This design was run with modified .lib files in place of the original ASAP7 PDK's. Gate delays, capacitances and power were changed (see the excerpt below), so these are not the results of the original ASAP7. The PDK's .lef, .gds and wire RC files are unchanged.

**config.mk**
```make
export PLATFORM = asap7
export DESIGN_NAME = blowfish128_ffunc
export DESIGN_NICKNAME = d
export VERILOG_FILES = /design/src/rtl/blowfish128_ffunc.sv
export SDC_FILE = /design/constraint.sdc
export NUM_CORES = 1
export LEC_CHECK = 0
export BUFFER_PORTS_ARGS = -buffer_cell BUFx3_ASAP7_75t_R
export CORE_ASPECT_RATIO = 0.8
export CORE_UTILIZATION = 40
export CORNER = TC
export CTS_CLUSTER_SIZE = 10
export DETAILED_ROUTE_END_ITERATION = 16
export GPL_TIMING_DRIVEN = 0
export PLACE_DENSITY = 0.63
export SLEW_MARGIN = 20
export SYNTH_ARGS = -nofsm -noshare
export SYNTH_HDL_FRONTEND = slang
export SYNTH_SLANG_ARGS = --single-unit
export TC_NLDM_LIB_FILES = /design/modified/asap7sc7p5t_AO_RVT_TT_nldm_211120.lib /design/modified/asap7sc7p5t_INVBUF_RVT_TT_nldm_220122.lib /design/modified/asap7sc7p5t_OA_RVT_TT_nldm_211120.lib /design/modified/asap7sc7p5t_SIMPLE_RVT_TT_nldm_211120.lib /design/modified/asap7sc7p5t_SEQ_RVT_TT_nldm_220123.lib
export TNS_END_PERCENT = 20
```
**constraint.sdc**
```tcl
# times in ps, capacitances in fF
create_clock -name Clk -period 790 [get_ports Clk]
set_clock_uncertainty 5 [all_clocks]
set_input_delay 39.5 -clock Clk [delete_from_list [all_inputs] [get_ports Clk]]
set_output_delay 39.5 -clock Clk [all_outputs]
set_load 3 [all_outputs]
```
**src/rtl/blowfish128_ffunc.sv**
```systemverilog
// Blowfish-128 round function F: eight byte-indexed S-box reads through a shared
// read port, combined as add/xor/add per group of four, then folded into Y.
module blowfish128_ffunc #(
  parameter int unsigned RD_LATENCY = 1
) (
  input  logic        Clk,
  input  logic        Rst,
  input  logic        sbox_ready,
  input  logic        ffunc_enable,
  input  logic [63:0] X,
  output logic        ffunc_ready,
  output logic [63:0] Y,
  output logic        sbox_rd_en,
  output logic [1:0]  sbox_rd_sel,
  output logic [7:0]  sbox_rd_addr,
  input  logic [63:0] sbox_rd_data
);

  localparam int unsigned TagW = 3 * RD_LATENCY;

  typedef enum logic [2:0] {
    StIdle,
    StRead,
    StDrain,
    StDone,
    StWaitLow
  } state_e;

  state_e                  state_q, state_d;
  logic [63:0]             xr_q, xr_d;
  logic [2:0]              idx_q, idx_d;
  logic [63:0]             acc_q, acc_d;
  logic [63:0]             t1_q, t1_d;
  logic [63:0]             y_q, y_d;
  logic [RD_LATENCY-1:0]   pipe_v_q, pipe_v_d;
  logic [TagW-1:0]         pipe_tag_q, pipe_tag_d;

  logic                    in_flight;
  logic                    issue;
  logic                    flush;
  logic                    ret_v;
  logic [2:0]              ret_tag;
  logic [2:0]              byte_sel;
  logic [63:0]             acc_new;

  assign in_flight = (state_q == StRead) || (state_q == StDrain);
  assign issue     = (state_q == StRead) && ffunc_enable;
  assign flush     = in_flight && !ffunc_enable;
  assign ret_v     = pipe_v_q[RD_LATENCY-1] && in_flight && ffunc_enable;
  assign ret_tag   = pipe_tag_q[TagW-1 -: 3];
  assign byte_sel  = 3'd7 - idx_q;

  assign sbox_rd_en   = (state_q == StRead);
  assign sbox_rd_sel  = sbox_rd_en ? idx_q[1:0] : 2'd0;
  assign sbox_rd_addr = sbox_rd_en ? xr_q[{byte_sel, 3'b000} +: 8] : 8'h00;
  assign ffunc_ready  = (state_q == StDone);
  assign Y            = y_q;

  // Newest read enters at the bottom; the top stage lines up with returning data.
  always_comb begin
    pipe_v_d   = (pipe_v_q << 1) | RD_LATENCY'(issue);
    pipe_tag_d = (pipe_tag_q << 3) | TagW'(idx_q);
    if (flush) begin
      pipe_v_d = '0;
    end
  end

  always_comb begin
    acc_new = sbox_rd_data;
    case (ret_tag[1:0])
      2'd0:    acc_new = sbox_rd_data;
      2'd2:    acc_new = acc_q ^ sbox_rd_data;
      default: acc_new = acc_q + sbox_rd_data;
    endcase
  end

  always_comb begin
    state_d = state_q;
    xr_d    = xr_q;
    idx_d   = idx_q;
    acc_d   = acc_q;
    t1_d    = t1_q;
    y_d     = y_q;

    unique case (state_q)
      StIdle: begin
        if (ffunc_enable && sbox_ready) begin
          xr_d    = X;
          idx_d   = 3'd0;
          state_d = StRead;
        end
      end
      StRead: begin
        if (!ffunc_enable) begin
          state_d = StIdle;
        end else begin
          idx_d = idx_q + 3'd1;
          if (idx_q == 3'd7) begin
            state_d = StDrain;
          end
        end
      end
      StDrain: begin
        if (!ffunc_enable) begin
          state_d = StIdle;
        end
      end
      StDone: begin
        state_d = ffunc_enable ? StWaitLow : StIdle;
      end
      StWaitLow: begin
        if (!ffunc_enable) begin
          state_d = StIdle;
        end
      end
      default: state_d = StIdle;
    endcase

    if (ret_v) begin
      acc_d = acc_new;
      if (ret_tag == 3'd3) begin
        t1_d = acc_new;
      end
      // Last return: fold the halves of T2 and publish the result.
      if (ret_tag == 3'd7) begin
        y_d     = t1_q ^ {acc_new[31:0], acc_new[63:32]};
        state_d = StDone;
      end
    end
  end

  always_ff @(posedge Clk or posedge Rst) begin
    if (Rst) begin
      state_q    <= StIdle;
      xr_q       <= '0;
      idx_q      <= '0;
      acc_q      <= '0;
      t1_q       <= '0;
      y_q        <= '0;
      pipe_v_q   <= '0;
      pipe_tag_q <= '0;
    end else begin
      state_q    <= state_d;
      xr_q       <= xr_d;
      idx_q      <= idx_d;
      acc_q      <= acc_d;
      t1_q       <= t1_d;
      y_q        <= y_d;
      pipe_v_q   <= pipe_v_d;
      pipe_tag_q <= pipe_tag_d;
    end
  end

endmodule

```
**asap7_excerpts/config.mk**
```make
# From asap7/config.mk (excerpt)
# A value set with ?= is a default, which the design's own settings replace.
export DONT_USE_CELLS          = *x1p*_ASAP7* *xp*_ASAP7*
export DONT_USE_CELLS          += SDF* ICG*
export PLACE_DENSITY ?= 0.60
export MIN_ROUTING_LAYER       ?= M2
export MIN_CLK_ROUTING_LAYER   ?= M4
export MAX_ROUTING_LAYER       ?= M7
```
**asap7_excerpts/tech.lef**
```lef
# From asap7/lef/asap7_tech_1x_201209.lef (excerpt)
LAYER M2
  TYPE ROUTING ;
  DIRECTION HORIZONTAL ;
  WIDTH 0.018 ;
  PITCH 0.045 0.036 ;
END M2
LAYER M3
  TYPE ROUTING ;
  DIRECTION VERTICAL ;
  PITCH 0.036 ;
  WIDTH 0.018 ;
END M3
LAYER M4
  TYPE ROUTING ;
  DIRECTION HORIZONTAL ;
  PITCH 0.048 ;
  WIDTH 0.024 ;
END M4
LAYER M5
  TYPE ROUTING ;
  DIRECTION VERTICAL ;
  PITCH 0.048 ;
  WIDTH 0.024 ;
END M5
LAYER M6
  TYPE ROUTING ;
  DIRECTION HORIZONTAL ;
  PITCH 0.064 ;
  WIDTH 0.032 ;
END M6
LAYER M7
  TYPE ROUTING ;
  DIRECTION VERTICAL ;
  PITCH 0.064 ;
  WIDTH 0.032 ;
  TYPE ROUTING ;
  DIRECTION VERTICAL ;
END M7
# From asap7/lef/asap7sc7p5t_28_R_1x_220121a.lef (excerpt)
SITE asap7sc7p5t
  CLASS CORE ;
  SIZE 0.054 BY 0.270 ;
END asap7sc7p5t
```
**asap7_excerpts/setRC.tcl**
```tcl
# From asap7/setRC.tcl (excerpt)
# Resistance in kohm and capacitance in fF, per um of wire. Final timing uses extracted values instead.
set_layer_rc -layer M2 -resistance 4.62311E-02 -capacitance 1.84542E-01
set_layer_rc -layer M3 -resistance 3.63251E-02 -capacitance 1.53955E-01
set_layer_rc -layer M4 -resistance 2.03083E-02 -capacitance 1.89434E-01
set_layer_rc -layer M5 -resistance 1.93005E-02 -capacitance 1.71593E-01
set_layer_rc -layer M6 -resistance 1.18619E-02 -capacitance 1.76146E-01
set_layer_rc -layer M7 -resistance 1.25311E-02 -capacitance 1.47030E-01
set_wire_rc -signal -resistance 3.23151E-02 -capacitance 1.73323E-01
set_wire_rc -clock -resistance 5.13971E-02 -capacitance 1.44549E-01
```
**asap7_excerpts/modified/cells.lib**
```liberty
/* Modified .lib (not the original ASAP7 values) */
/* Excerpt of the modified library that the flow read. It holds, for a selection of cell families,
   the type with the most total area after synthesis (run 1). It also covers part of the worst setup
   path after layout (run 1). Delay tables are given for some arcs of that path, cut to the rows and
   columns near its slews and loads. Of an arc's conditions, only those that set its delay on the
   path are kept. The other tables are samples, cut to their first index points. Units and nominal
   conditions, the same in each file, are given once. Other cells, attributes and tables are
   omitted. */
/* /design/modified/asap7sc7p5t_AO_RVT_TT_nldm_211120.lib (modified) */
library (asap7sc7p5t_AO_RVT_TT_nldm_211120) {
  delay_model : table_lookup;
  capacitive_load_unit (1,ff);
  leakage_power_unit : "1pW";
  time_unit : "1ps";
  voltage_unit : "1V";
  nom_voltage : 0.7;
  lu_table_template (delay_template_7x7_x1) {
    variable_1 : input_net_transition;
    variable_2 : total_output_net_capacitance;
  }
  power_lut_template (power_template_7x7_x1) {
    variable_1 : input_transition_time;
    variable_2 : total_output_net_capacitance;
  }
  cell (AO21x1_ASAP7_75t_R) {
    area : 0.08748;
    leakage_power () {
      value : 82.5064;
    }
    pin (Y) {
      direction : output;
      function : "(A1 * A2) + (B)";
      max_capacitance : 46.08;
      internal_power () {
        related_pin : "B";
        when : "(!A1 * !A2)";
        rise_power (power_template_7x7_x1) {
          index_1 ("5, 10, 20");
          index_2 ("0.72, 1.44");
          values ( \
            "0.109158, 0.113536", \
            "0.104665, 0.108796", \
            "0.100263, 0.103744" \
          );
        }
      }
    }
    pin (A1) {
      direction : input;
      capacitance : 0.483742;
    }
    pin (A2) {
      direction : input;
      capacitance : 0.495917;
    }
    pin (B) {
      direction : input;
      capacitance : 0.496541;
    }
  }
  cell (AO221x1_ASAP7_75t_R) {
    area : 0.1458;
    pin (Y) {
      direction : output;
      function : "(A1 * A2) + (B1 * B2) + (C)";
      max_capacitance : 46.08;
      timing () {
        related_pin : "B2";
        timing_sense : positive_unate;
        timing_type : combinational;
        when : "(A1 * !A2 * B1 * !C)";
        cell_rise (delay_template_7x7_x1) {
          index_1 ("20, 40");
          index_2 ("0.72, 1.44");
          values ( \
            "26.2454, 29.9758", \
            "30.1734, 33.9887" \
          );
        }
      }
    }
    pin (A1) {
      direction : input;
      capacitance : 0.410562;
    }
    pin (A2) {
      direction : input;
      capacitance : 0.380717;
    }
    pin (B1) {
      direction : input;
      capacitance : 0.450517;
    }
    pin (B2) {
      direction : input;
      capacitance : 0.42191;
    }
    pin (C) {
      direction : input;
      capacitance : 0.419042;
    }
  }
}
/* /design/modified/asap7sc7p5t_INVBUF_RVT_TT_nldm_220122.lib (modified) */
library (asap7sc7p5t_INVBUF_RVT_TT_nldm_211120) {
  lu_table_template (delay_template_7x7_x1) {
    variable_1 : input_net_transition;
    variable_2 : total_output_net_capacitance;
  }
  cell (BUFx2_ASAP7_75t_R) {
    area : 0.0729;
    leakage_power () {
      value : 102.319;
    }
    pin (Y) {
      direction : output;
      function : "A";
      max_capacitance : 92.16;
    }
    pin (A) {
      direction : input;
      capacitance : 0.454137;
    }
  }
  cell (BUFx6f_ASAP7_75t_R) {
    area : 0.1458;
    pin (Y) {
      direction : output;
      function : "A";
      max_capacitance : 184.32;
      timing () {
        related_pin : "A";
        timing_sense : positive_unate;
        timing_type : combinational;
        cell_rise (delay_template_7x7_x1) {
          index_1 ("10, 20, 40");
          index_2 ("5.76, 11.52");
          values ( \
            "28.2546, 34.6425", \
            "33.1983, 39.5597", \
            "40.7861, 47.2173" \
          );
        }
      }
    }
    pin (A) {
      direction : input;
      capacitance : 1.02244;
    }
  }
  cell (INVx1_ASAP7_75t_R) {
    area : 0.04374;
    leakage_power () {
      value : 25.5794;
    }
    pin (Y) {
      direction : output;
      function : "!A";
      max_capacitance : 46.08;
      timing () {
        related_pin : "A";
        timing_sense : negative_unate;
        timing_type : combinational;
        cell_rise (delay_template_7x7_x1) {
          index_1 ("40, 80");
          index_2 ("1.44, 2.88, 5.76");
          values ( \
            "18.2148, 24.8478, 35.1665", \
            "24.7485, 34.0918, 47.8012" \
          );
        }
      }
    }
    pin (A) {
      direction : input;
      capacitance : 0.768711;
    }
  }
}
/* /design/modified/asap7sc7p5t_OA_RVT_TT_nldm_211120.lib (modified) */
library (asap7sc7p5t_OA_RVT_TT_nldm_211120) {
  lu_table_template (delay_template_7x7_x1) {
    variable_1 : input_net_transition;
    variable_2 : total_output_net_capacitance;
  }
  cell (OA21x2_ASAP7_75t_R) {
    area : 0.10206;
    leakage_power () {
      value : 110.25;
    }
    pin (Y) {
      direction : output;
      function : "(A1 * B) + (A2 * B)";
      max_capacitance : 92.16;
      timing () {
        related_pin : "B";
        timing_sense : positive_unate;
        timing_type : combinational;
        when : "(A1 * !A2)";
        cell_fall (delay_template_7x7_x1) {
          index_1 ("40, 80");
          index_2 ("1.44, 2.88");
          values ( \
            "34.6413, 38.4213", \
            "44.8825, 48.9507" \
          );
        }
      }
    }
    pin (A1) {
      direction : input;
      capacitance : 0.715542;
    }
    pin (A2) {
      direction : input;
      capacitance : 0.754509;
    }
    pin (B) {
      direction : input;
      capacitance : 0.738724;
    }
  }
}
/* /design/modified/asap7sc7p5t_SIMPLE_RVT_TT_nldm_211120.lib (modified) */
library (asap7sc7p5t_SIMPLE_RVT_TT_nldm_211120) {
  lu_table_template (delay_template_7x7_x1) {
    variable_1 : input_net_transition;
    variable_2 : total_output_net_capacitance;
  }
  power_lut_template (power_template_7x7_x1) {
    variable_1 : input_transition_time;
    variable_2 : total_output_net_capacitance;
  }
  cell (AND2x2_ASAP7_75t_R) {
    area : 0.08748;
    leakage_power () {
      value : 98.8588;
    }
    pin (Y) {
      direction : output;
      function : "(A * B)";
      max_capacitance : 92.16;
      timing () {
        related_pin : "A";
        timing_sense : positive_unate;
        timing_type : combinational;
        cell_rise (delay_template_7x7_x1) {
          index_1 ("5, 10");
          index_2 ("1.44, 2.88, 5.76");
          values ( \
            "19.2292, 22.775, 28.9356", \
            "20.4278, 23.963, 30.1472" \
          );
        }
      }
      internal_power () {
        related_pin : "B";
        rise_power (power_template_7x7_x1) {
          index_1 ("5, 10, 20");
          index_2 ("1.44, 2.88");
          values ( \
            "0.154085, 0.161061", \
            "0.151109, 0.158008", \
            "0.145748, 0.149752" \
          );
        }
      }
    }
    pin (A) {
      direction : input;
      capacitance : 0.531659;
    }
    pin (B) {
      direction : input;
      capacitance : 0.578954;
    }
  }
  cell (FAx1_ASAP7_75t_R) {
    area : 0.20412;
    pin (CON) {
      direction : output;
      function : "(!A * !B) + (!A * !CI) + (!B * !CI)";
      max_capacitance : 46.08;
      timing () {
        related_pin : "B";
        timing_sense : negative_unate;
        timing_type : combinational;
        when : "(A * !CI)";
        cell_fall (delay_template_7x7_x1) {
          index_1 ("10, 20, 40, 80");
          index_2 ("0.72, 1.44, 2.88, 5.76");
          values ( \
            "25.3031, 31.6428, 43.9064, 68.1264", \
            "30.0935, 36.4217, 48.8005, 73.0977", \
            "38.4298, 45.6461, 58.2595, 82.7679", \
            "50.0242, 59.7107, 76.0003, 102.791" \
          );
        }
      }
    }
    pin (SN) {
      direction : output;
      function : "(A * B * !CI) + (A * !B * CI) + (!A * B * CI) + (!A * !B * !CI)";
      max_capacitance : 46.08;
    }
    pin (A) {
      direction : input;
      capacitance : 1.62599;
    }
    pin (B) {
      direction : input;
      capacitance : 1.77707;
    }
    pin (CI) {
      direction : input;
      capacitance : 1.33007;
    }
  }
  cell (MAJx2_ASAP7_75t_R) {
    area : 0.13122;
    leakage_power () {
      value : 171.078;
    }
    pin (Y) {
      direction : output;
      function : "(A * B) + (A * C) + (B * C)";
      max_capacitance : 92.16;
    }
    pin (A) {
      direction : input;
      capacitance : 0.53188;
    }
    pin (B) {
      direction : input;
      capacitance : 1.00366;
    }
    pin (C) {
      direction : input;
      capacitance : 0.853519;
    }
  }
  cell (NAND2x1_ASAP7_75t_R) {
    area : 0.08748;
    leakage_power () {
      value : 62.0401;
    }
    pin (Y) {
      direction : output;
      function : "(!A) + (!B)";
      max_capacitance : 46.08;
    }
    pin (A) {
      direction : input;
      capacitance : 1.14861;
    }
    pin (B) {
      direction : input;
      capacitance : 1.14878;
    }
  }
  cell (NAND3x1_ASAP7_75t_R) {
    area : 0.16038;
    pin (Y) {
      direction : output;
      function : "(!A) + (!B) + (!C)";
      max_capacitance : 46.08;
      timing () {
        related_pin : "C";
        timing_sense : negative_unate;
        timing_type : combinational;
        cell_rise (delay_template_7x7_x1) {
          index_1 ("10, 20, 40");
          index_2 ("2.88, 5.76, 11.52");
          values ( \
            "22.9987, 33.6684, 54.778", \
            "26.3394, 37.0684, 58.1185", \
            "33.2609, 44.0395, 65.0555" \
          );
        }
      }
    }
    pin (A) {
      direction : input;
      capacitance : 1.50055;
    }
    pin (B) {
      direction : input;
      capacitance : 1.46198;
    }
    pin (C) {
      direction : input;
      capacitance : 1.40128;
    }
  }
  cell (NOR2x1_ASAP7_75t_R) {
    area : 0.08748;
    leakage_power () {
      value : 81.2422;
    }
    pin (Y) {
      direction : output;
      function : "(!A * !B)";
      max_capacitance : 46.08;
      timing () {
        related_pin : "A";
        timing_sense : negative_unate;
        timing_type : combinational;
        cell_rise (delay_template_7x7_x1) {
          index_1 ("5, 10");
          index_2 ("0.72, 1.44, 2.88");
          values ( \
            "8.9263, 11.6247, 16.9406", \
            "10.3724, 13.0921, 18.4357" \
          );
        }
      }
    }
    pin (A) {
      direction : input;
      capacitance : 0.981333;
    }
    pin (B) {
      direction : input;
      capacitance : 0.996836;
    }
  }
  cell (OR3x1_ASAP7_75t_R) {
    area : 0.08748;
    leakage_power () {
      value : 81.0049;
    }
    pin (Y) {
      direction : output;
      function : "(A) + (B) + (C)";
      max_capacitance : 46.08;
    }
    pin (A) {
      direction : input;
      capacitance : 0.703896;
    }
    pin (B) {
      direction : input;
      capacitance : 0.658144;
    }
    pin (C) {
      direction : input;
      capacitance : 0.658484;
    }
  }
  cell (OR5x1_ASAP7_75t_R) {
    area : 0.11664;
    pin (Y) {
      direction : output;
      function : "(A) + (B) + (C) + (D) + (E)";
      max_capacitance : 46.08;
      timing () {
        related_pin : "E";
        timing_sense : positive_unate;
        timing_type : combinational;
        cell_fall (delay_template_7x7_x1) {
          index_1 ("20, 40, 80");
          index_2 ("0.72, 1.44, 2.88, 5.76");
          values ( \
            "54.7087, 59.8232, 68.0495, 81.4505", \
            "58.3593, 63.4893, 71.7039, 85.1032", \
            "63.8366, 69.0615, 77.3909, 90.9135" \
          );
        }
      }
    }
    pin (A) {
      direction : input;
      capacitance : 0.614827;
    }
    pin (B) {
      direction : input;
      capacitance : 0.558904;
    }
    pin (C) {
      direction : input;
      capacitance : 0.556927;
    }
    pin (D) {
      direction : input;
      capacitance : 0.557677;
    }
    pin (E) {
      direction : input;
      capacitance : 0.602073;
    }
  }
  cell (TIEHIx1_ASAP7_75t_R) {
    area : 0.04374;
    leakage_power () {
      value : 0.517331;
    }
    pin (H) {
      direction : output;
      function : "1";
    }
  }
  cell (XNOR2x1_ASAP7_75t_R) {
    area : 0.17496;
    pin (Y) {
      direction : output;
      function : "(A * B) + (!A * !B)";
      max_capacitance : 46.08;
      timing () {
        related_pin : "B";
        timing_sense : negative_unate;
        timing_type : combinational;
        when : "!A";
        cell_rise (delay_template_7x7_x1) {
          index_1 ("40, 80");
          index_2 ("0.72, 1.44");
          values ( \
            "24.9148, 30.1861", \
            "32.1577, 38.7595" \
          );
        }
      }
    }
    pin (A) {
      direction : input;
      capacitance : 1.47397;
    }
    pin (B) {
      direction : input;
      capacitance : 1.47086;
    }
  }
  cell (XNOR2x2_ASAP7_75t_R) {
    area : 0.16038;
    leakage_power () {
      value : 238.902;
    }
    pin (Y) {
      direction : output;
      function : "(A * B) + (!A * !B)";
      max_capacitance : 92.16;
    }
    pin (A) {
      direction : input;
      capacitance : 0.943475;
    }
    pin (B) {
      direction : input;
      capacitance : 0.912138;
    }
  }
}
/* /design/modified/asap7sc7p5t_SEQ_RVT_TT_nldm_220123.lib (modified) */
library (asap7sc7p5t_SEQ_RVT_TT_nldm_220123) {
  lu_table_template (delay_template_7x7) {
    variable_1 : input_net_transition;
    variable_2 : total_output_net_capacitance;
  }
  power_lut_template (passive_power_template_7x1) {
    variable_1 : input_transition_time;
  }
  cell (DFFASRHQNx1_ASAP7_75t_R) {
    area : 0.37908;
    leakage_power () {
      value : 170.247;
    }
    pin (QN) {
      direction : output;
      function : "IQN";
      max_capacitance : 46.08;
      timing () {
        related_pin : "CLK";
        timing_sense : non_unate;
        timing_type : rising_edge;
        cell_fall (delay_template_7x7) {
          index_1 ("10, 20, 40");
          index_2 ("2.88, 5.76");
          values ( \
            "93.0763, 111.206", \
            "97.6134, 115.746", \
            "105.265, 123.403" \
          );
        }
      }
    }
    pin (CLK) {
      direction : input;
      capacitance : 0.587882;
      internal_power () {
        when : "(!D * !RESETN * !SETN * !QN)";
        rise_power (passive_power_template_7x1) {
          index_1 ("5, 10, 20");
          values ( \
            "0.264344, 0.261467, 0.256636" \
          );
        }
      }
    }
    pin (D) {
      direction : input;
      capacitance : 0.713332;
    }
    pin (RESETN) {
      direction : input;
      capacitance : 0.939533;
    }
    pin (SETN) {
      direction : input;
      capacitance : 1.3709;
    }
    ff (IQN,IQNN) {
      clear : "!SETN";
      clocked_on : "CLK";
      next_state : "!D";
      preset : "!RESETN";
    }
  }
}
```
(results with the modified .lib)
== The excerpt's cells in the synthesized netlist (run 1) ==
Instances and area
  DFFASRHQNx1: count 266, total area 100.835 um^2
  AO21x1: count 290, total area 25.369 um^2
  AND2x2: count 271, total area 23.707 um^2
  XNOR2x2: count 122, total area 19.566 um^2
  NAND2x1: count 156, total area 13.647 um^2
  OA21x2: count 130, total area 13.268 um^2
  BUFx2: count 157, total area 11.445 um^2
  INVx1: count 249, total area 10.891 um^2
  OR3x1: count 97, total area 8.486 um^2
  NOR2x1: count 69, total area 6.036 um^2
  AO221x1: count 36, total area 5.249 um^2
  MAJx2: count 29, total area 3.805 um^2
  XNOR2x1: count 11, total area 1.925 um^2
  NAND3x1: count 8, total area 1.283 um^2
  BUFx6f: count 4, total area 0.583 um^2
  OR5x1: count 4, total area 0.467 um^2
  FAx1: count 1, total area 0.204 um^2
  TIEHIx1: count 1, total area 0.044 um^2
  other types (26): count 581, total area 70.830 um^2
  total: count 2482, total area 317.640 um^2

== Slew, load and delay along the final worst setup path (run 1) ==
Loads are pin plus wire capacitance. Wire resistance can move a delay away from a plain table lookup.
Start of the path
  path type: register to register
  clock arrival at the launching flip-flop: 162.0 ps
Arcs
  DFFASRHQNx1: pins CLK to QN, edges rise to fall, wire delay to the input 0.0 ps, input slew 20.9 ps, load 2.92 fF, cell delay 98.2 ps
  INVx1: pins A to Y, edges fall to rise, wire delay to the input 0.2 ps, input slew 52.2 ps, load 3.20 fF, cell delay 28.8 ps
  FAx1: pins B to CON, edges rise to fall, wire delay to the input 0.4 ps, input slew 35.4 ps, load 2.46 fF, cell delay 52.4 ps
  OA211x2: pins C to Y, edges fall to fall, wire delay to the input 0.3 ps, input slew 67.1 ps, load 2.31 fF, cell delay 75.4 ps
  OR5x1: pins E to Y, edges fall to fall, wire delay to the input 0.3 ps, input slew 23.6 ps, load 1.48 fF, cell delay 60.6 ps
  NAND3x1: pins C to Y, edges fall to rise, wire delay to the input 0.2 ps, input slew 25.0 ps, load 3.05 fF, cell delay 28.6 ps
  AO32x1: pins A2 to Y, edges rise to rise, wire delay to the input 0.1 ps, input slew 37.3 ps, load 3.03 fF, cell delay 40.5 ps
  AO221x1: pins B2 to Y, edges rise to rise, wire delay to the input 0.6 ps, input slew 33.6 ps, load 1.28 fF, cell delay 31.8 ps
  BUFx6f: pins A to Y, edges rise to rise, wire delay to the input 0.1 ps, input slew 18.3 ps, load 8.65 fF, cell delay 34.1 ps
  AOI221x1: pins B2 to Y, edges rise to fall, wire delay to the input 4.0 ps, input slew 29.9 ps, load 4.24 fF, cell delay 38.6 ps
  OA21x2: pins B to Y, edges fall to fall, wire delay to the input 1.9 ps, input slew 70.2 ps, load 0.76 fF, cell delay 40.5 ps
  OR5x1: pins B to Y, edges fall to fall, wire delay to the input 0.1 ps, input slew 11.2 ps, load 3.78 fF, cell delay 64.0 ps
  XNOR2x1: pins B to Y, edges fall to rise, wire delay to the input 1.2 ps, input slew 44.7 ps, load 1.05 fF, cell delay 28.3 ps
  AO21x2: pins A2 to Y, edges rise to rise, wire delay to the input 0.1 ps, input slew 36.7 ps, load 1.05 fF, cell delay 28.3 ps
End of the path
  arrival time: 821.8 ps
  required time: 923.1 ps
  path slack: 101.3 ps

(results with the modified .lib)
==> results of run 1 <==
==> cell families after synthesis <==
logic type,Yosys count,share of synthesized area
adder cells (fa/ha/maj),30,0.01262
flip-flops,266,0.3175
XOR/XNOR,170,0.08657
buffers and inverters,418,0.07436
other,1,0.0001377
AND/OR/NAND/NOR,826,0.2335
AO/OA/AOI/OAI,771,0.2754
==> power groups by stage <==
| stage | clock, W | combinational, W | sequential (W) |
|---|---|---|---|
| floorplan | 0 | 0.00129 | 0.000511 |
| global placement | 0 | 0.00152 | 0.000521 |
| detailed placement | 0 | 0.00154 | 0.000519 |
| CTS | 0.000502 | 0.00161 | 0.000510 |
| global route | 0.000517 | 0.00169 | 0.000516 |
| finish | 0.000499 | 0.00165 | 0.000511 |
==> layer usage <==
metal  vias to the layer above  track usage  share of wire
M1                        9992            -              -
M2                       16110       0.3427           0.36
M3                        2814       0.2720           0.46
M4                         305      0.04894           0.15
M5                           4      0.02408          0.030
M6                           2   0.00006799        0.00018
M7                           -    0.0003685        0.00027
==> repair_timing <==
item                                   CTS  global route
setup endpoints to repair                0             0
setup buffers                            0             0
hold buffers                           427             5
endpoints found under the hold margin  372             5
==> stage by stage <==
step,utilization,hold WS [ps],setup slack (ps)
2_1_floorplan,-,46.98,194.9
3_3_place_gp,0.4442,70.59,123.2
3_5_place_dp,0.4458,56.02,120.6
4_1_cts,0.4979,0.1534,115.9
5_1_grt,0.4983,0.6949,83.91
6_report,0.4983,4.285,101.3
==> state kept, by name, summed over array words and instances, names as in the netlist <==
name and count:
pipe_tag_q 3, state_q 3, acc_q 64, xr_q 64, t1_q 64, idx_q 3, Y 64, pipe_v_q 1
==> cell type report <==
class                      instances  area share
buffer                           168     0.03222
clock buffer                      30     0.02336
clock inverter                     2    0.001594
inverter                         250     0.02810
multi-input combinational       1797      0.4911
sequential                       266      0.2564
tap                              233     0.01728
tie                              266     0.02959
timing repair buffer             601      0.1203
==> layout by cell type (no fill, tap or decap), types with 5 or more instances in the layout <==
cell,instances
BUFx3,172
NAND3x1,8
AOI221x1,6
AND3x1,124
AO21x1,290
BUFx2,588
OAI21x1,38
OR3x1,97
INVx1,248
OA211x2,97
OAI22x1,5
XNOR2x2,122
OR2x2,34
AO21x2,5
AO221x1,36
AO22x1,19
XOR2x2,32
NAND2x1,156
OA21x2,130
TIEHIx1,266
AO31x2,28
DFFASRHQNx1,266
AOI21x1,66
OR4x1,21
AO32x1,9
OA31x2,8
XNOR2x1,11
AND2x2,271
XOR2x1,5
MAJx2,29
NOR2x1,69
AOI22x1,5
AND4x1,35
OA22x2,6
AOI211x1,16
BUFx16f,28
==> tightest hold or removal path, cell delays in order <==
cell	delay [ps]
BUFx2	19
BUFx3	30
BUFx2	32
XNOR2x2	43
NAND2x1	11
OA21x2	21
==> path summary, 6_finish.rpt <==
kind | endpoint | cells after the start | slack [ps] | startpoint
hold reg to reg | Y[16] | 2 | 81 | Y[16]
hold / removal | acc_q[19] | 6 | 4 | sbox_rd_data[19]
setup / recovery | Y[10] | 13 | 101 | acc_q[1]
setup reg to reg | Y[10] | 13 | 101 | acc_q[1]
min in group asynchronous | Y[62] | 7 | 27 | Rst
max in group asynchronous | acc_q[11] | 9 | 437 | Rst
==> flow_metrics.env, run 1 <==
export IMPL_status="complete, no violations"
export IMPL_p_int_w=0.001540
export IMPL_areaGrowthSynthToFinish_pct=23.80
export IMPL_setup_viol=0
export IMPL_hpwl_mm=8.278
export IMPL_numClockSinks=266
export IMPL_clk_latency_ps=164
export IMPL_synth_warnings=1
export IMPL_grt_max_degree=72
export IMPL_end_kind="register"
export IMPL_drc_errors=0
export IMPL_p_clk_frac=0.188
export IMPL_fp_dieH_um=27.20
export IMPL_yosysMostFrequentCell="AO21x1"
export IMPL_critPathLaunchType="register"
export IMPL_ys_async_sr_fraction=1.000
export IMPL_fin_area_sq_um=393.3
export IMPL_ir_drop_v=0.002813
export IMPL_crit_top_cell="OR5x1"
export IMPL_via_count=29220
export IMPL_rsz0062_at_grt="no"
export IMPL_cpMaxStageDelayCell="DFFASRHQNx1"
export IMPL_netlist_area_sq_um=317.6
export IMPL_synthTopCellsByCount="AO21x1, AND2x2, DFFASRHQNx1, INVx1, BUFx2"
export IMPL_crit_chain="INVx1 > FAx1 > OA211x2 > OR5x1 > NAND3x1 > AO32x1 > AO221x1 > BUFx6f > AOI221x1 > OA21x2 > OR5x1 > XNOR2x1 > AO21x2"
export IMPL_p_leak_nw=225.8
export IMPL_layout_drive_gt1_share=0.4651
export IMPL_cts_buffer_depth=3
export IMPL_slew_headroom=0.1878
export IMPL_grt_util_all_layers=0.1404
export IMPL_ys_seq_elements=266
export IMPL_ys_flop_type="DFFASRHQNx1"
export IMPL_slew_violations=0
export IMPL_rows=93
export IMPL_final_nets=3513
export IMPL_total_power_w=0.002658
export IMPL_synth_top_area_frac=0.3175
export IMPL_dp_cells=3149
export IMPL_max_stage_delay_ps=98
export IMPL_wl_m4_mm=1.680
export IMPL_placed_cell_area_sq_um=351.8
export IMPL_dr_pass1_iters=6
export IMPL_hp_class="input port to register"
export IMPL_multi_input_area_sq_um=193.1
export IMPL_final_cells=3613
export IMPL_period_minus_slack_ps=688.7
export IMPL_cts_inserted_buffers=30
export IMPL_cp_max_fo=6
export IMPL_grt_pass1_wl_mm=15.54
export IMPL_critPathRequiredTime_ps=923
export IMPL_critPathBufInv=2
export IMPL_n_antenna_cell=0
export IMPL_yosys_top_cells_area="DFFASRHQNx1, AO21x1, AND2x2"
export IMPL_fillCellCount=3956
export IMPL_path_delay_family="compound AO/OA/AOI/OAI gates"
export IMPL_grt_ovfl_total=0
export IMPL_combPwrFrac=0.620
export IMPL_cp_arrival_ps=822
export IMPL_power_density_mw_per_mm2=6759
export IMPL_clk_pin_slew_ps=24
export IMPL_synth_cells=2482
export IMPL_die_area_sq_um=911.5
export IMPL_post_drt_wl_per_cell_um=3.035
export IMPL_cts_tree="built"
export IMPL_core_sq_um=789.2
export IMPL_switching_share=0.4204
export IMPL_htree_levels=1
export IMPL_switching_power_w=0.001118
export IMPL_fmax_ghz=1.452
export IMPL_avgSynthCellArea_sq_um=0.1280
export IMPL_ys_types=44
export IMPL_drtIter0Drc=707
export IMPL_finalHoldViolations=0
export IMPL_path_class="register to register"
export IMPL_wirelength_mm=10.97
export IMPL_ant_nets=0
export IMPL_drv_cap=0
export IMPL_synth_largest_area_cell="DFFASRHQNx1"
export IMPL_power_frac_seq=0.192
export IMPL_place_gp_congestion=0.6623
export IMPL_first_global_vias=25400
export IMPL_drt_m2_wl_mm=3.929
export IMPL_setup_tns_ps=0
export IMPL_cts_root_buf="BUFx8"
export IMPL_ys_seq_area_frac=0.3175
export IMPL_io_buffers=166
export IMPL_num_io_pins=208
export IMPL_initial_utilization=0.4025
export IMPL_final_seq_area_sq_um=100.8
export IMPL_post_route_period_util=0.8718
export IMPL_vias_per_cell=8.088
export IMPL_worstMarginPinSlew_ps=259.9
export IMPL_m3WireLength_mm=5.018
export IMPL_die_w_um=33.51
No activity file was read; power rests on OpenSTA's default activity.
==> run 2: changes to the inputs <==
--- a/config.mk
+++ b/config.mk
@@ -12,7 +12,7 @@
 export CTS_CLUSTER_SIZE = 10
 export DETAILED_ROUTE_END_ITERATION = 16
 export GPL_TIMING_DRIVEN = 0
-export PLACE_DENSITY = 0.63
+export PLACE_DENSITY = 0.61
 export SLEW_MARGIN = 20
 export SYNTH_ARGS = -nofsm -noshare
 export SYNTH_HDL_FRONTEND = slang
==> constraint.sdc (replaced) <==
# times in ps, capacitances in fF
create_clock -name Clk -period 810 [get_ports Clk]
set_clock_uncertainty 5 [all_clocks]
set_input_delay 40.5 -clock Clk [delete_from_list [all_inputs] [get_ports Clk]]
set_output_delay 40.5 -clock Clk [all_outputs]
set_load 3 [all_outputs]
(results with the modified .lib)
==> run 2 against run 1 <==
  * Worst setup slack gained 8.8 ps
  * Routed wire length grew 0.79%
  * Die area stayed put
  * Sequential cell count unchanged
  * Clock power fell by 2%
  * Maximum frequency down 1.6%
  * Global-route usage hardly changed
  * Clock-buffer cell count unchanged
  * Via count is 0.20% lower
  * Register-to-register slack gained 9 ps
  * Sequential share of layout area rose by 0.084 points
  * Highest routed layer is now M6
==> flow_metrics.env, run 2 (synthesis gave the netlist of run 1 again) <==
export IMPL_setup_tns_ps=0
export IMPL_hp_class="input port to register"
export IMPL_final_nets=3494
export IMPL_drtIter0Drc=730
export IMPL_numClockSinks=266
export IMPL_placed_cell_area_sq_um=352.0
export IMPL_combPwrFrac=0.621
export IMPL_p_int_w=0.001502
export IMPL_post_drt_wl_per_cell_um=3.075
export IMPL_io_buffers=166
export IMPL_core_sq_um=789.2
export IMPL_total_power_w=0.002598
export IMPL_rows=93
export IMPL_htree_levels=1
export IMPL_grt_util_all_layers=0.1405
export IMPL_fmax_ghz=1.429
export IMPL_post_route_period_util=0.8641
export IMPL_finalHoldViolations=0
export IMPL_drc_errors=0
export IMPL_cts_tree="built"
export IMPL_wirelength_mm=11.05
export IMPL_p_clk_frac=0.188
export IMPL_switching_share=0.4217
export IMPL_critPathRequiredTime_ps=941
export IMPL_fp_dieH_um=27.20
export IMPL_slew_headroom=0.4419
export IMPL_cts_root_buf="BUFx8"
export IMPL_dp_slack_ps=130.5
export IMPL_grt_pass1_wl_mm=15.47
export IMPL_switching_power_w=0.001096
export IMPL_fin_area_sq_um=392.0
export IMPL_final_common_cell="BUFx2"
export IMPL_end_kind="register"
export IMPL_place_gp_congestion=0.6712
export IMPL_first_global_vias=24940
export IMPL_vias_per_cell=8.115
export IMPL_grt_max_degree=76
export IMPL_cp_max_fo=6
export IMPL_p_leak_nw=225.0
export IMPL_slew_violations=0
export IMPL_fillCellCount=4066
export IMPL_fin_ws_ps=110.1
export IMPL_areaGrowthSynthToFinish_pct=23.40
export IMPL_die_area_sq_um=911.5
export IMPL_power_density_mw_per_mm2=6628
export IMPL_dp_cells=3150
export IMPL_cp_arrival_ps=831
export IMPL_grt_ovfl_total=0
export IMPL_via_count=29160
export IMPL_dr_pass1_iters=6
export IMPL_drv_cap=0
export IMPL_hpwl_mm=8.346
export IMPL_clk_latency_ps=166
export IMPL_period_minus_slack_ps=699.9
export IMPL_final_cell_mix="BUFx2, AO21x1, AND2x2"
export IMPL_n_antenna_cell=0
export IMPL_ant_nets=0
export IMPL_worstMarginPinSlew_ps=178.6
export IMPL_final_cells=3594
export IMPL_clk_pin_slew_ps=21
export IMPL_power_frac_seq=0.192
export IMPL_ir_drop_v=0.002872
export IMPL_setup_viol=0
export IMPL_rsz0062_at_grt="no"
export IMPL_critPathLaunchType="register"
export IMPL_cts_buffer_depth=3
export IMPL_cts_inserted_buffers=30
export IMPL_path_class="register to register"
export IMPL_status="complete, no violations"
export IMPL_num_io_pins=208
export IMPL_layout_drive_gt1_share=0.4621
export IMPL_die_w_um=33.51
export IMPL_initial_utilization=0.4025
==> run 2: cell types whose count changed in the layout (fill, tap and decap cells not counted), sizes merged <==
| cell | delta |
|---|---|
| BUF | -19 |
==> run 2: worst max-delay path: stages (launching register included) <==
cell and delay (ps):
DFFASRHQNx1 100, INVx1 29, FAx1 54, OA211x2 77, OR5x1 61, NAND3x1 28
AO32x1 40, AO221x1 32, BUFx6f 34, AND3x1 37, AO221x1 34, AND3x1 50
XOR2x1 54, AO21x1 28
==> run 2: repair_timing <==
action / 4_1_cts / 5_1_grt
endpoints found under the hold margin: 443 / 3
hold buffers: 409 / 3
setup buffers: 0 / 0
==> run 2: layer usage <==
| layer | track usage | vias to the layer above | routed length [um] | share of wire |
|---|---|---|---|---|
| M1 | - | 9956 | - | - |
| M6 | 0 | 0 | 3 | 0.00027 |
| M4 | 0.04206 | 318 | 1638 | 0.15 |
| M2 | 0.3543 | 16200 | 4081 | 0.37 |
| M5 | 0.02298 | 4 | 322 | 0.029 |
| M3 | 0.2693 | 2689 | 5006 | 0.45 |
| M7 | 0 | - | 0 | 0 |
==> run 2: per-stage QoR <==
| stage | hold WS (ps) | util |
|---|---|---|
| after floorplan | 47.98 | - |
| after global placement | 71.56 | 0.4442 |
| after detailed placement | 53.00 | 0.4461 |
| after CTS | 0.05801 | 0.4964 |
| after global routing | 0.6341 | 0.4967 |
| final | 7.732 | 0.4967 |
==> run 2: final timing paths <==
check                      cells past startpoint  endpoint     start  slack, ps
min                                            6  xr_q[62]     X[62]          8
max reg2reg                                   13     Y[18]  acc_q[1]        110
max in group asynchronous                      8     Y[47]       Rst        595
min in group asynchronous                      7     Y[62]       Rst         21
min reg2reg                                    1     Y[17]     Y[17]         77
max                                           13     Y[18]  acc_q[1]        110
==> run 2: cell type report <==
type / count / area [sq um] / share of cell area
Multi-Input combinational cell: 1797 / 193.1 / 0.4927
Sequential cell: 266 / 100.8 / 0.2573
Timing Repair Buffer: 582 / 46.03 / 0.1174
Buffer: 168 / 12.67 / 0.03232
Tie cell: 266 / 11.63 / 0.02968
Inverter: 250 / 11.05 / 0.02820
Clock buffer: 30 / 9.185 / 0.02343
Tap cell: 233 / 6.794 / 0.01733
Clock inverter: 2 / 0.6269 / 0.001599
==> run 2: power by group through the flow <==
stage               sequential [W]  combinational [W]  clock, W
finish                    0.000498            0.00161  0.000488
global placement          0.000508            0.00149         0
floorplan                 0.000498            0.00126         0
global route              0.000503            0.00165  0.000505
detailed placement        0.000505            0.00150         0
CTS                       0.000496            0.00158  0.000490
==> run 3: changes to the inputs <==
--- a/config.mk
+++ b/config.mk
@@ -13,6 +13,7 @@
 export DETAILED_ROUTE_END_ITERATION = 16
 export GPL_TIMING_DRIVEN = 0
 export PLACE_DENSITY = 0.61
+export RECOVER_POWER = 50
 export SLEW_MARGIN = 20
 export SYNTH_ARGS = -nofsm -noshare
 export SYNTH_HDL_FRONTEND = slang
(results with the modified .lib)
==> run 3 against run 2 <==
  * The run now ends with slew limit unresolved
  * Combinational power about the same
  * Sequential share of layout area up 0.11 points
  * Cell area is 0.43% lower
  * Clock-buffer cell count is the same
  * Cell count unchanged
  * Non-clock buffer count stayed put
  * Core utilization is 0.21 points lower
  * Critical endpoint unchanged
==> flow_metrics.env, run 3 (synthesis gave the netlist of run 1 again) <==
export IMPL_status="complete, but fails checks"
export IMPL_violations="slew limit"
export IMPL_n_antenna_cell=0
export IMPL_drv_cap=0
export IMPL_die_w_um=33.51
export IMPL_p_leak_nw=221.7
export IMPL_drt_m2_wl_mm=4.078
export IMPL_cts_tree="built"
export IMPL_wl_m4_mm=1.633
export IMPL_switching_share=0.4219
export IMPL_drc_errors=0
export IMPL_period_minus_slack_ps=700.3
export IMPL_clk_pin_slew_ps=25
export IMPL_crit_chain="INVx1 > FAx1 > OA211x2 > OR5x1 > NAND3x1 > AO32x1 > AO221x1 > BUFx6f > AND3x1 > AO221x1 > AND3x1 > XOR2x1 > AO21x1"
export IMPL_whs_ps=7.477
export IMPL_clk_latency_ps=166
export IMPL_switching_power_w=0.001095
export IMPL_ir_drop_v=0.002869
export IMPL_post_route_period_util=0.8645
export IMPL_num_io_pins=208
export IMPL_post_drt_wl_per_cell_um=3.079
export IMPL_numClockSinks=266
export IMPL_grt_max_degree=76
export IMPL_final_nets=3494
export IMPL_htree_levels=1
export IMPL_fp_dieH_um=27.20
export IMPL_initial_utilization=0.4025
export IMPL_fmax_ghz=1.428
export IMPL_core_sq_um=789.2
export IMPL_die_area_sq_um=911.5
export IMPL_io_buffers=166
export IMPL_worstMarginPinSlew_ps=646.2
export IMPL_grt_pass1_wl_mm=15.47
export IMPL_layout_drive_gt1_share=0.4621
export IMPL_power_density_mw_per_mm2=6651
export IMPL_hpwl_mm=8.346
export IMPL_wirelength_mm=11.07
export IMPL_final_common_cell="BUFx2"
export IMPL_setup_tns_ps=0
export IMPL_slew_headroom=-1.019
export IMPL_first_global_vias=24940
export IMPL_combPwrFrac=0.620
export IMPL_grt_ovfl_total=0
export IMPL_ctsHoldBuffers=409
export IMPL_hp_class="input port to register"
export IMPL_via_count=29070
export IMPL_cp_max_fo=6
export IMPL_dr_pass1_iters=4
export IMPL_vias_per_cell=8.088
export IMPL_power_frac_seq=0.192
export IMPL_finalHoldViolations=0
export IMPL_path_class="register to register"
export IMPL_p_int_w=0.001501
export IMPL_end_kind="register"
export IMPL_cts_inserted_buffers=30
export IMPL_cts_root_buf="BUFx8"
export IMPL_final_cell_mix="BUFx2, AO21x1, AND2x2"
export IMPL_ant_nets=0
export IMPL_cp_arrival_ps=831
export IMPL_drtIter0Drc=726
export IMPL_cts_buffer_depth=3
export IMPL_critPathRequiredTime_ps=941
export IMPL_place_gp_congestion=0.6712
export IMPL_setup_viol=0
export IMPL_critPathLaunchType="register"
export IMPL_m3WireLength_mm=5.028
export IMPL_cpMaxStageDelayCell="DFFASRHQNx1"
export IMPL_rsz0062_at_grt="no"
export IMPL_p_clk_frac=0.188
export IMPL_max_stage_delay_ps=100
export IMPL_slew_violations=273
export IMPL_areaGrowthSynthToFinish_pct=22.87
export IMPL_grt_util_all_layers=0.1405
export IMPL_post_cts_setup_buffers=0
export IMPL_rows=93
==> run 3: changes by cell type in the layout (fill, tap and decap cells not counted) <==
| cell | previous run | this run |
|---|---|---|
| BUFx16f | 30 | 27 |
| BUFx2 | 568 | 607 |
| BUFx3 | 172 | 138 |
| BUFx6f | 5 | 4 |
| BUFx24 | 1 | 0 |
==> run 3: critical path: cells and delay by family, from the launching register on <==
family | cells | cell delay [ps]
and+or+nand+nor | 4 | 176
DFF | 1 | 100
AOI/OAI and AO/OA | 5 | 210
xor gates and xnor gates | 1 | 53
buffers and inverters | 2 | 63
adders and majority gates | 1 | 54
==> run 3: layout make-up <==
class | instances | area (sq um)
inverter | 250 | 11.05
clock buffer | 30 | 9.185
fill | 4082 | 398.9
buffer | 168 | 12.67
tie | 266 | 11.63
timing repair buffer | 582 | 44.35
tap | 233 | 6.794
clock inverter | 2 | 0.6269
multi-input combinational | 1797 | 193.1
sequential | 266 | 100.8
==> run 3: through the flow <==
stage / setup slack, ps / cells / utilization / total power [W] / instance area (sq um)
floorplan: 214.9 / 2747 / - / 0.001760 / 329.2
global placement: 138.9 / 3146 / 0.4442 / 0.001999 / 350.6
detailed placement: 130.5 / 3150 / 0.4461 / 0.002008 / 352.0
global route: 92.39 / 3594 / 0.4946 / 0.002655 / 390.3
CTS: 121.0 / 3591 / 0.4964 / 0.002567 / 391.8
finish: 109.7 / 3594 / 0.4946 / 0.002596 / 390.3
==> run 3: power by group through the flow <==
stage	sequential, W	clock, W	combinational, W
2_1_floorplan	0.000498	0	0.00126
5_1_grt	0.000504	0.000505	0.00165
4_1_cts	0.000496	0.000490	0.00158
3_5_place_dp	0.000505	0	0.00150
3_3_place_gp	0.000508	0	0.00149
6_report	0.000499	0.000488	0.00161
==> run 3: layer usage <==
metal	vias up	share of wire	track usage
M7	-	0	0
M2	16140	0.37	0.3543
M5	2	0.029	0.02298
M6	0	0	0
M1	9957	-	-
M3	2657	0.45	0.2693
M4	309	0.15	0.04206
==> run 3: final timing paths <==
check / depth (start not counted) / to / start / slack, ps
setup / recovery: 13 / Y[18] / acc_q[1] / 110
hold / removal: 7 / acc_q[21] / sbox_rd_data[21] / 7
setup reg to reg: 13 / Y[18] / acc_q[1] / 110
hold reg to reg: 1 / Y[17] / Y[17] / 77
max in group asynchronous: 8 / Y[47] / Rst / 176
min in group asynchronous: 7 / Y[57] / Rst / 83
